File: src/rtl/pipeir_queue.sv
// pipeir_queue: instruction queue between fetch and decode.
//   Buffers up to DEPTH fetched (pc4, instruction) pairs in a circular buffer
//   and presents the oldest to decode. A flush (taken branch/jump) discards
//   every buffered pair plus the one being offered in the same cycle.
// Ports:
//   clock, reset         : rising-edge clock, synchronous active-high reset
//   f_valid/f_pc4/f_ins  : pair offered by fetch
//   f_ready              : queue accepts the offered pair this cycle
//   flush                : discard contents and the incoming pair
//   d_ready              : decode consumes the head this cycle
//   d_valid/d_pc4/d_ins  : head entry; all zero (a nop bubble) when not valid
//   count                : occupancy 0..DEPTH
//   drop_err             : sticky, fetch offered data while f_ready=0
module pipeir_queue #(
  parameter int DEPTH = 2
) (
  input  logic                     clock,
  input  logic                     reset,
  input  logic                     f_valid,
  input  logic [31:0]              f_pc4,
  input  logic [31:0]              f_ins,
  output logic                     f_ready,
  input  logic                     flush,
  input  logic                     d_ready,
  output logic                     d_valid,
  output logic [31:0]              d_pc4,
  output logic [31:0]              d_ins,
  output logic [$clog2(DEPTH):0]   count,
  output logic                     drop_err
);
  localparam int AW = $clog2(DEPTH);
  localparam int CW = AW + 1;

  typedef struct packed {
    logic [31:0] pc4;
    logic [31:0] ins;
  } entry_t;

  entry_t          mem [DEPTH];
  logic [AW-1:0]   rp, wp;
  logic            push, pop;
  entry_t          head;

  // Full queue refuses input even if decode pops this cycle: no path from
  // d_ready to f_ready.
  assign f_ready = ~reset & (count < CW'(DEPTH));
  assign d_valid = ~flush & (count != '0);
  assign push    = f_valid & f_ready & ~flush;
  assign pop     = d_valid & d_ready & ~flush;

  assign head  = mem[rp];
  assign d_pc4 = d_valid ? head.pc4 : 32'h0;
  assign d_ins = d_valid ? head.ins : 32'h0;

  // Payload storage is never cleared; only pointers/count define validity.
  always_ff @(posedge clock) begin
    if (push) mem[wp] <= '{pc4: f_pc4, ins: f_ins};
  end

  always_ff @(posedge clock) begin
    if (reset) begin
      rp       <= '0;
      wp       <= '0;
      count    <= '0;
      drop_err <= 1'b0;
    end else if (flush) begin
      rp    <= '0;
      wp    <= '0;
      count <= '0;
    end else begin
      // Power-of-two DEPTH: pointer increment wraps naturally.
      if (push) wp <= wp + AW'(1);
      if (pop)  rp <= rp + AW'(1);
      count <= count + CW'(push) - CW'(pop);
      if (f_valid & ~f_ready) drop_err <= 1'b1;
    end
  end
endmodule

File: config.mk
export PLATFORM = ihp-sg13g2
export DESIGN_NAME = pipeir_queue
export DESIGN_NICKNAME = d
export VERILOG_FILES = /design/src/rtl/pipeir_queue.sv
export SDC_FILE = /design/constraint.sdc
export NUM_CORES = 1
export LEC_CHECK = 0
export BUFFER_PORTS_ARGS = -buffer_cell sg13g2_buf_2
export CORE_MARGIN = 25
export CORE_UTILIZATION = 28
export CTS_BUF_LIST = sg13g2_buf_4 sg13g2_buf_8
export DETAILED_ROUTE_END_ITERATION = 8
export MAX_ROUTING_LAYER = Metal4
export PLACE_DENSITY = 0.43
export SLEW_MARGIN = 20
export SYNTH_ARGS = -nofsm -noshare
export SYNTH_HDL_FRONTEND = slang
export SYNTH_SLANG_ARGS = --single-unit
File: constraint.sdc
create_clock -name clock -period 1.1 [get_ports clock]
set_input_delay 0.22 -clock clock [delete_from_list [all_inputs] [get_ports clock]]
set_output_delay 0.22 -clock clock [all_outputs]
set_load 0.01 [all_outputs]
* Word level (Yosys, flattened, before mapping)
Memory sizes are Yosys's and may differ from the RTL's. A register that Yosys moved wholly into a read port is not among the register bits.
Index checks and enable logic that the tools add are counted.
** Word-level totals
- Register bits :: 5
- Memory bits (writable) :: 128
- Input port bits :: 69
- Memories :: 1
** Operators by class
- Add/sub/neg operators :: 4
- $lt $le $gt $ge :: 1
- Multiplexer cells :: 6
- Bitwise gates (word level) :: 10
- Reduce and logical (&&, ||, !) cells :: 3
** Memory list
- mem :: words 2, bits a word 64, rd ports 1, clocked after memory_dff 1, wr ports 1, RTL line 39 : entry_t mem [DEPTH];
** Operators by type and width (count)
- $mux 32 :: 2
- $and 1x1->1 :: 7
- $mux 1 :: 4
- $not 1->1 :: 3
- $add 1x1->1 const B :: 2
- $add 2x1->2 :: 1
- $lt 2x2->1 const B :: 1
- $reduce_and 2->1 :: 1
- $reduce_bool 2->1 :: 1
- $reduce_or 2->1 :: 1
- $sub 2x1->2 :: 1

* Depth between registers and ports, before layout
Gate-level depths: netlist (run 1).
- Depth after elaboration :: 6
- Gate-level depth with buffers :: 7
- Gate-level depth less buffers :: 3

* Least setup slack after synthesis (run 1)
Ideal clock, no wire load.
- Kind :: register to output
- Start :: reg count[1]
- End :: out d_ins[0]
- Arrival :: 0.793 ns
- Slack :: 0.087 ns
- Stages on the path, launching flop included :: 8
- Cells stage by stage :: dfrbpq_1 > buf_4 > nor2_1 > or2_1 > buf_1 > buf_4 > buf_4 > nor2_1
** Between the ends
- Word-level cells in the longest chain between the ends :: 3
** Ends and longest elaborated chain
- start, declared :: RTL line 28 : output logic [$clog2(DEPTH):0] count,
- start signal, assigned :: RTL line 74 : count <= count + CW'(push) - CW'(pop);
- $reduce_bool 2->1 :: RTL line 47 : assign d_valid = ~flush & (count != '0);
- $and 1x1->1 :: RTL line 47
- $mux 32 :: RTL line 53 : assign d_ins = d_valid ? head.ins : 32'h0;
- end, declared :: RTL line 27 : output logic [31:0] d_ins,
No other way between the ends.

* Worst setup path in the final report (run 1)
- Start :: reg count[1]
- End :: out d_ins[23]
Same word-level chain as after synthesis.

==> impl_metrics.csv, run 1 <==
group,metric,value,unit
power,peakVddDrop,0.0217,V
sta,setup_viol,65,
grt,grt_pass1_wl,36400,µm
floorplan,ios,138,
clocking,cts_sinks,134,
synthesis,syn_area_per_cell,22.0,µm²
run_status,status,"finished with violations",
grt,grt_max_degree,17,
worst_setup_path,cp_max_fo,8,
synthesis,yosysWarnings,1,
run_status,violations,"max-fanout violations, negative setup slack",
clocking,cts_tree,"built",
clocking,clk_latency,0.30,ns
power,p_seq_frac,0.562,
synthesis,ys_ff_latch,134,
placement,hpwl,18600,µm
sta,period_share,1.19,
synthesis,syn-cell-area,11500,µm²
worst_setup_path,worst_setup_path_start_kind,"flip-flop",
final_layout,multi_input_area,4490,µm²
clocking,hold_buffers,0,
final_layout,final_layout_size_suffix_gt1_frac,0.362,
synthesis,syn_inst,522,
final_layout,nets,961,
clocking,clk_pin_slew,0.02,ns
route,route.detailed.drc,0,
power,total_power,14.6,mW
final_layout,syn2layout_area_growth,40.3,%
worst_setup_path,rrSetupSlack,0.02,ns
power,p_switching,2.48,mW
final_layout,n_antenna_cell,0,
placement,place_congestion,0.619,
worst_setup_path,ff2ff_path_depth,7,
route,routedWlPerCell,26.9,µm
worst_setup_path,r2r_start,"count[1]",
route,drtIter0Drc,179,
route,viasPerCell,4.95,
grt,grt_pass1_vias,5162,
power,power.share.switching,0.170,
power,power_per_cell_area,906,nW/µm²
floorplan,tapCellCount,0,
floorplan,coreArea,40500,µm²
sta,fin_crit,1.31,ns
sta,rsz0062_at_grt,"true",
grt,grt.total_usage,0.0693,
route,firstDrtPassIters,4,
route,wl,24100,µm
worst_hold_path,hold_depth,2,
sta,relSlewSlack,0.917,
floorplan,start_util,0.284,
sta,fmax,763,MHz
power,clockPowerShare,0.333,
sta,drv_fanout,1,
sta,finalSetupTns,-11.07,ns
final_layout,ff_latch_area,6570,µm²
floorplan,rows,53,
clocking,htreeDepth,5,
worst_setup_path,worstSetupEndpoint,"d_ins[23]",
worst_hold_path,min_from,"reset",
worst_setup_path,r2r-end,"mem[0][31]",
worst_setup_path,critPathLaunch,"count[1]",
floorplan,die_area,63800,µm²
clocking,cts_made_buffers,49,
synthesis,yosysSeqAreaShare,0.571,
sta,tightest_slew,0.209,ns
grt,gr-total-overflow,0,
sta,final_hold_viol_count,0,
route,postRouteAntennaNets,0,
worst_hold_path,min_path_type,"in2reg",
final_layout,nFillCells,2509,
clocking,root_buffer,"buf_8",
placement,port_buffers,137,
sta,hold_ws,0.0681,ns
sta,finClkSkew,0.00457,ns
run,maxCapViolCount,0,
worst_setup_path,cp.arrival,1.09,ns
synthesis,synth.distinct_cells,22,
floorplan,die_w,253,µm
worst_setup_path,crit_required,0.88,ns
power,p_int,12.1,mW
grt,antenna_found_initial,0,
floorplan,die-height,253,µm
worst_setup_path,critPathKind,"reg2out",
sta,maxSlewViolCount,0,
sta,setup_slack,-0.210,ns
worst_setup_path,crit_path_end_kind,"primary output",
power,comb_power_share,0.105,
route,vias,4437,
clocking,clock_path_buffers,3,
power,total_leakage_power,1640,nW
worst min-delay path by stage:
stage,endpoint
floorplan,drop_err
global placement,drop_err
detailed placement,drop_err
CTS,drop_err
global route,drop_err
finish,drop_err
logic make-up (layout without fill, tap and decap cells):
logic type             Yosys count  after routing  share of synthesized area
XOR/XNOR                         1              1                    0.00126
multiplexers                   131            131                      0.207
AO/OA/AOI/OAI                   68             68                     0.0537
flip-flops                     134            134                      0.571
AND/OR/NAND/NOR                147            147                      0.106
buffers and inverters           40            281                     0.0606
other                            1            134                   0.000632
synthesized netlist by cell type (all sizes together):
cell type	n	area (µm²)
a21oi	67	608
and2	1	9.07
buf	38	686
dfrbpq	134	6560
inv	2	10.9
mux2	131	2380
nand2	1	7.26
nand2b	2	18.1
nand3	1	9.07
nor2	70	508
nor2b	68	621
nor3	2	25.4
o21ai	1	9.07
or2	2	18.1
tiehi	1	7.26
xnor2	1	14.5
metrics by stage:
stage / util / cell area [µm²] / worst slack, ns / std cells
final: 0.398 / 16100 / -0.210 / 896
after global routing: 0.398 / 16100 / -0.290 / 896
after CTS: 0.384 / 15600 / -0.241 / 887
after detailed placement: 0.344 / 13900 / -0.0538 / 826
after global placement: 0.344 / 13900 / -0.0554 / 826
after floorplan: - / 12500 / 0.0869 / 655
sequential cells by signal, indices dropped and copies added, names as in the netlist, named ones only:
signal / cells
count: 2
drop_err: 1
mem: 128
rp: 1
wp: 1
cell type report:
cell class,instances,area share
Timing Repair Buffer,224,0.179
Multi-Input combinational cell,347,0.279
Sequential cell,134,0.408
Clock buffer,49,0.0717
Clock inverter,6,0.00203
Inverter,2,0.000675
Tie cell,134,0.0603
worst max-delay path, cell delays in order (launching register included):
cell,delay (ns)
dfrbpq_2,0.19
nor2_2,0.03
or2_2,0.19
buf_4,0.13
buf_1,0.08
nor2_1,0.07
buf_2,0.10
layer usage:
layer	track usage	wire, µm
Metal2	0.119	13200
Metal3	0.0847	10700
Metal4	0	163
Metal5	-	0
cells in the final DEF (no fill, tap or decap), drive strengths merged:
cell type / n
a21oi: 67
and2: 1
buf: 273
dfrbpq: 134
inv: 8
mux2: 131
nand2: 1
nand2b: 2
nand3: 1
nor2: 70
nor2b: 68
nor3: 2
o21ai: 1
or2: 2
tiehi: 134
xnor2: 1
power groups by stage:
stage	sequential (mW)	clock [mW]	combinational, mW
6_report	8.21	4.87	1.53
3_3_place_gp	8.23	0	1.35
2_1_floorplan	8.13	0	1.06
3_5_place_dp	8.25	0	1.37
4_1_cts	8.20	5.00	1.45
5_1_grt	8.29	5.24	1.70
what timing repair did:
item | 4_1_cts | 5_1_grt
gates resized for setup | 67 | 71
pin swaps | 17 | 17
setup endpoints to repair | 65 | 176
gates cloned | 0 | 0
setup buffers | 6 | 10
Note: power is estimated with default switching activity, not from simulation.
==> inputs of run 2 (changes only) <==
Settings changed: PLACE_DENSITY 0.43 to unset, REMOVE_ABC_BUFFERS set to 1.
==> impl_metrics.csv, run 2 (synthesis results as in run 1) <==
group,metric,value,unit
run_status,status,"finished with violations",
run_status,violations,"max-fanout violations, negative setup slack",
route,wl,23500,µm
worst_setup_path,rrSetupSlack,0,ns
route,viasPerCell,4.90,
final_layout,multi_input_area,4550,µm²
floorplan,die_area,63800,µm²
power,power_per_cell_area,903,nW/µm²
worst_setup_path,worstSetupEndpoint,"d_ins[1]",
clocking,htreeDepth,5,
worst_setup_path,crit_family,"buffers and inverters",
grt,antenna_found_initial,0,
route,drtIter0Drc,109,
floorplan,rows,53,
sta,fin_crit,1.29,ns
sta,setup_viol,65,
route,firstDrtPassIters,4,
clocking,clk_pin_slew,0.03,ns
power,power.share.switching,0.171,
placement,place_congestion,0.643,
final_layout,nFillCells,2485,
sta,drv_fanout,1,
sta,hold_ws,0.111,ns
placement,place_ws,-0.0536,ns
clocking,root_buffer,"buf_8",
worst_setup_path,cp_num_cells,6,
floorplan,coreArea,40500,µm²
worst_setup_path,r2r_start,"count[1]",
sta,period_share,1.17,
grt,grt.total_usage,0.0677,
power,peakVddDrop,0.0114,V
run,maxCapViolCount,0,
final_layout,largest_reg_flops,128,
clocking,clock_path_buffers,3,
placement,hpwl,18100,µm
power,p_switching,2.50,mW
grt,grt_max_degree,17,
final_layout,ff_latch_area,6570,µm²
power,p_int,12.1,mW
clocking,hold_buffers,0,
sta,finClkSkew,0.00984,ns
final_layout,final_layout_size_suffix_gt1_frac,0.375,
placement,port_buffers,137,
clocking,cts_made_buffers,49,
route,wl_metal3,11800,µm
sta,fmax,774,MHz
route,routedWlPerCell,26.3,µm
final_layout,nets,961,
worst_setup_path,cp_max_fo,6,
grt,gr-total-overflow,0,
worst_setup_path,crit_required,0.88,ns
floorplan,die_w,253,µm
final_layout,final_util,0.401,
clocking,clk_latency,0.31,ns
floorplan,start_util,0.284,
power,comb_power_share,0.106,
route,route.detailed.drc,0,
worst_setup_path,crit_path_end_kind,"primary output",
power,clockPowerShare,0.333,
route,vias,4391,
sta,maxSlewViolCount,0,
floorplan,die-height,253,µm
worst_setup_path,worst_setup_path_start_kind,"flip-flop",
sta,final_hold_viol_count,0,
final_layout,mostFrequentLayoutCell,"buf_2",
final_layout,n_antenna_cell,0,
sta,rsz0062_at_grt,"true",
worst_setup_path,crit_top_cell,"buf_2",
sta,tightest_slew,0.247,ns
floorplan,tapCellCount,0,
power,total_power,14.6,mW
route,wl_metal2,11700,µm
worst_setup_path,ff2ff_path_depth,6,
worst_setup_path,worstPathCellList,"nor2_2, or2_2, buf_8, buf_2, nor2_1, buf_2",
worst_setup_path,r2r-end,"mem[0][36]",
final_layout,reg_top3,"mem (128), count (2)",
final_layout,largest_register,"mem",
final_layout,final_cell_mix,"buf_2, tiehi, mux2_1, dfrbpq_1, buf_8",
worst_setup_path,cp.arrival,1.07,ns
clocking,cts_tree,"built",
sta,setup_slack,-0.191,ns
worst_setup_path,critPathBufInv,3,
worst_setup_path,critPathMaxStageDelay,0.19,ns
sta,relSlewSlack,0.901,
grt,grt_pass1_vias,5115,
grt,grt_pass1_wl,35400,µm
power,p_seq_frac,0.561,
worst_setup_path,critPathKind,"reg2out",
route,wl_metal4,21,µm
route,postRouteAntennaNets,0,
worst_hold_path,min_path_type,"in2reg",
worst_setup_path,slowest_stage,"dfrbpq_2",
final_layout,syn2layout_area_growth,41.1,%
clocking,cts_sinks,134,
power,total_leakage_power,1640,nW
worst_setup_path,critPathLaunch,"count[0]",
floorplan,ios,138,
run 2: cell types whose count changed in the layout (fill, tap and decap cells not counted), moves of 2 or more:
| cell | delta |
|---|---|
| a21oi_1 | -8 |
| a21oi_2 | +8 |
| buf_2 | -2 |
| buf_4 | +2 |
| nor2_1 | -2 |
| nor2_2 | +2 |
| nor2b_1 | -2 |
| nor2b_2 | +2 |
run 2: timing repair:
item,in CTS,in global routing
hold endpoints to repair,0,0
endpoints found under the setup margin,65,189
gates resized for setup,100,43
setup buffers,4,4
pin swaps,40,3
run 2: final cells by class:
class,count,area share
timing repair buffer,224,0.180
tie,134,0.0600
multi-input combinational,347,0.280
clock buffer,49,0.0713
clock inverter,6,0.00201
inverter,2,0.00145
sequential,134,0.405
run 2: power by group through the flow:
stage	Sequential (mW)	Combinational (mW)	Clock, mW
2_1_floorplan	8.13	1.04	0
3_3_place_gp	8.25	1.33	0
3_5_place_dp	8.25	1.36	0
4_1_cts	8.22	1.49	4.99
5_1_grt	8.30	1.71	5.24
6_report	8.22	1.55	4.88
run 2: routing by layer:
layer / vias up / track usage / part of all wire
Metal1: 2488 / - / -
Metal2: 1893 / 0.106 / 0.50
Metal3: 10 / 0.0914 / 0.50
Metal4: 0 / 0 / 0.00089
Metal5: - / - / 0
run 2: how the worst min path moves through the flow:
stage                       to  slack (ns)  cells after the start  startpoint
finish              mem[1][41]        0.11                      2    f_pc4[9]
global route        mem[1][50]        0.07                      2   f_pc4[18]
CTS                 mem[0][23]        0.08                      2   f_ins[23]
detailed placement    drop_err        0.29                      2    drop_err
global placement      drop_err        0.28                      2    drop_err
floorplan             drop_err        0.28                      1       reset
run 2: worst reg2reg max path: stages (launching register included):
cell and delay [ns]:
dfrbpq_2 0.19, buf_2 0.09, nand2b_1 0.12, nor3_2 0.17, buf_8 0.15, buf_16 0.10
mux2_1 0.16
run 2: stage by stage:
step | area, µm² | setup TNS [ns] | instances
global route | 16200 | -20.61 | 896
global placement | 14000 | -0.218 | 833
detailed placement | 14000 | -1.63 | 833
CTS | 15800 | -14.85 | 892
finish | 16200 | -10.66 | 896
floorplan | 11800 | -237.74 | 617
==> inputs of run 3 (changes only) <==
Settings changed: ABC_AREA set to 1.
==> impl_metrics.csv, run 3 <==
group,metric,value,unit
run_status,status,"finished with violations",
run_status,violations,"max-fanout violations, negative setup slack",
worst_setup_path,crit_required,0.88,ns
final_layout,syn2layout_area_growth,48.0,%
sta,fin_crit,1.27,ns
power,power_per_cell_area,805,nW/µm²
clocking,cts_made_buffers,49,
placement,dpl_cell_area,14700,µm²
route,routedWlPerCell,22.3,µm
worst_hold_path,min_path_type,"in2reg",
final_layout,final_layout_size_suffix_gt1_frac,0.316,
final_layout,final_cell_mix,"buf_2, tiehi, dfrbpq_1",
worst_setup_path,critPathKind,"reg2out",
floorplan,coreArea,40600,µm²
synthesis,synthMostInstantiatedCell,"dfrbpq_1",
worst_setup_path,slowest_stage,"dfrbpq_2",
sta,drv_fanout,1,
power,p_seq_frac,0.575,
run,maxCapViolCount,0,
placement,port_buffers,137,
sta,setup_viol,64,
floorplan,rows,53,
worst_setup_path,worstPathCellList,"buf_8, buf_16, buf_16, nand2b_1, a21oi_2, buf_2",
worst_setup_path,worst_setup_path_start_kind,"flip-flop",
sta,period_share,1.16,
final_layout,stdcell_area,17100,µm²
floorplan,ios,138,
worst_setup_path,critPathMaxStageDelay,0.21,ns
clocking,root_buffer,"buf_8",
synthesis,yosysSeqAreaShare,0.568,
clocking,clock_path_buffers,3,
grt,grt.total_usage,0.0719,
clocking,hold_buffers,0,
worst_setup_path,crit_path_end_kind,"primary output",
final_layout,n_antenna_cell,0,
final_layout,mostFrequentLayoutCell,"buf_2",
worst_setup_path,crit_family,"buffers and inverters",
grt,grt_max_degree,17,
final_layout,largest_register,"mem",
route,drtIter0Drc,171,
grt,grt_pass1_vias,6046,
sta,fmax,786,MHz
power,power.share.switching,0.174,
floorplan,start_util,0.285,
worst_setup_path,critPathBufInv,4,
synthesis,synthFlopType,"dfrbpq_1",
power,total_leakage_power,1590,nW
synthesis,synth.distinct_cells,20,
final_layout,largest_reg_flops,128,
worst_setup_path,crit_top_cell,"buf_16",
sta,finClkSkew,0.00693,ns
power,comb_power_share,0.071,
sta,tightest_slew,0.141,ns
route,wl,25300,µm
floorplan,die-height,253,µm
final_layout,nets,1199,
power,p_switching,2.40,mW
sta,final_hold_viol_count,0,
placement,place_congestion,0.654,
floorplan,tapCellCount,0,
sta,rsz0062_at_grt,"true",
sta,relSlewSlack,0.944,
synthesis,synth_top_area_cell,"dfrbpq_1",
synthesis,ys_ff_latch,134,
power,peakVddDrop,0.0123,V
grt,gr-total-overflow,0,
clocking,htreeDepth,5,
synthesis,synth.top_cells.by_area,"dfrbpq_1, a21oi_1, nand2_1, nand2b_1, o21ai_1",
synthesis,synthTopCellsByCount,"dfrbpq_1, a21oi_1, nand2_1",
route,route.detailed.drc,0,
route,postRouteAntennaNets,0,
floorplan,die_w,253,µm
route,firstDrtPassIters,4,
final_layout,nFillCells,2528,
worst_setup_path,cp.arrival,1.05,ns
clocking,clk_pin_slew,0.03,ns
clocking,clk_latency,0.30,ns
sta,finalSetupTns,-7.95,ns
clocking,cts_sinks,134,
worst_setup_path,cp_max_fo,8,
synthesis,syn-cell-area,11600,µm²
power,clockPowerShare,0.355,
synthesis,syn_area_per_cell,15.9,µm²
power,p_int,11.4,mW
synthesis,synth.top_cell.area_share,0.568,
route,viasPerCell,4.88,
grt,antenna_found_initial,0,
placement,place_ws,-0.144,ns
placement,hpwl,19400,µm
final_layout,final_util,0.422,
final_layout,reg_top3,"mem (128), count (2)",
grt,grt_pass1_wl,39000,µm
synthesis,syn_inst,726,
sta,maxSlewViolCount,0,
sta,setup_slack,-0.172,ns
clocking,cts_tree,"built",
route,vias,5534,
synthesis,yosysWarnings,1,
floorplan,die_area,64100,µm²
==> run 3: layer usage <==
metal	routed length (µm)	up-vias	share of wire	track usage
Metal1	-	3100	-	-
Metal2	13500	2402	0.53	0.122
Metal3	11600	32	0.46	0.0890
Metal4	232	0	0.0092	0
Metal5	0	-	0	-
==> run 3: repair_timing <==
| action | 4_1_cts | 5_1_grt |
|---|---|---|
| hold endpoints to repair | 0 | 0 |
| setup endpoints to repair | 64 | 182 |
| setup buffers | 4 | 8 |
| pin swaps | 5 | 13 |
| gates resized for setup | 85 | 73 |
==> run 3: cell type report <==
type                    instances  area, µm²  share of cell area
clock buffers                  49       1160              0.0675
clock inverters                 6       32.7             0.00191
inverters                      71        394              0.0230
multi-input cells             472       4250               0.249
flip-flops and latches        134       6570               0.384
tie cells                     134        973              0.0568
repair buffers                268       3730               0.218
==> run 3: kinds of logic after synthesis <==
| kind of cell | after synthesis | synth area share |
|---|---|---|
| buffers and inverters | 119 | 0.0912 |
| AND/OR/NAND/NOR | 275 | 0.186 |
| AO/OA/AOI/OAI | 197 | 0.155 |
| flip-flops | 134 | 0.568 |
| other | 1 | 0.000628 |
==> run 3: power by group through the flow <==
stage / logic [mW] / clock network (mW) / registers (mW)
2_1_floorplan: 0.579 / 0 / 7.86
3_3_place_gp: 0.843 / 0 / 7.94
3_5_place_dp: 0.875 / 0 / 7.96
4_1_cts: 0.921 / 5.03 / 7.91
5_1_grt: 1.12 / 5.28 / 7.98
6_report: 0.971 / 4.89 / 7.91
==> run 3: through the flow <==
| step | cells | power, mW | hold slack (ns) |
|---|---|---|---|
| after floorplan | 811 | 8.44 | 0.268 |
| after global placement | 1068 | 8.78 | 0.275 |
| after detailed placement | 1068 | 8.83 | 0.280 |
| after CTS | 1127 | 13.9 | 0.0318 |
| after global routing | 1134 | 14.4 | 0.0356 |
| final | 1134 | 13.8 | 0.0569 |
==> run 3: final timing paths <==
kind / startpoint / slack, ns / cells after the start / end
worst min-delay path: reset / 0.06 / 2 / drop_err
worst max-delay path: flip-flop / -0.17 / 6 / d_pc4[19]
worst max register to register: count[1] / 0.03 / 9 / mem[1][13]
worst min register to register: drop_err / 0.28 / 2 / drop_err
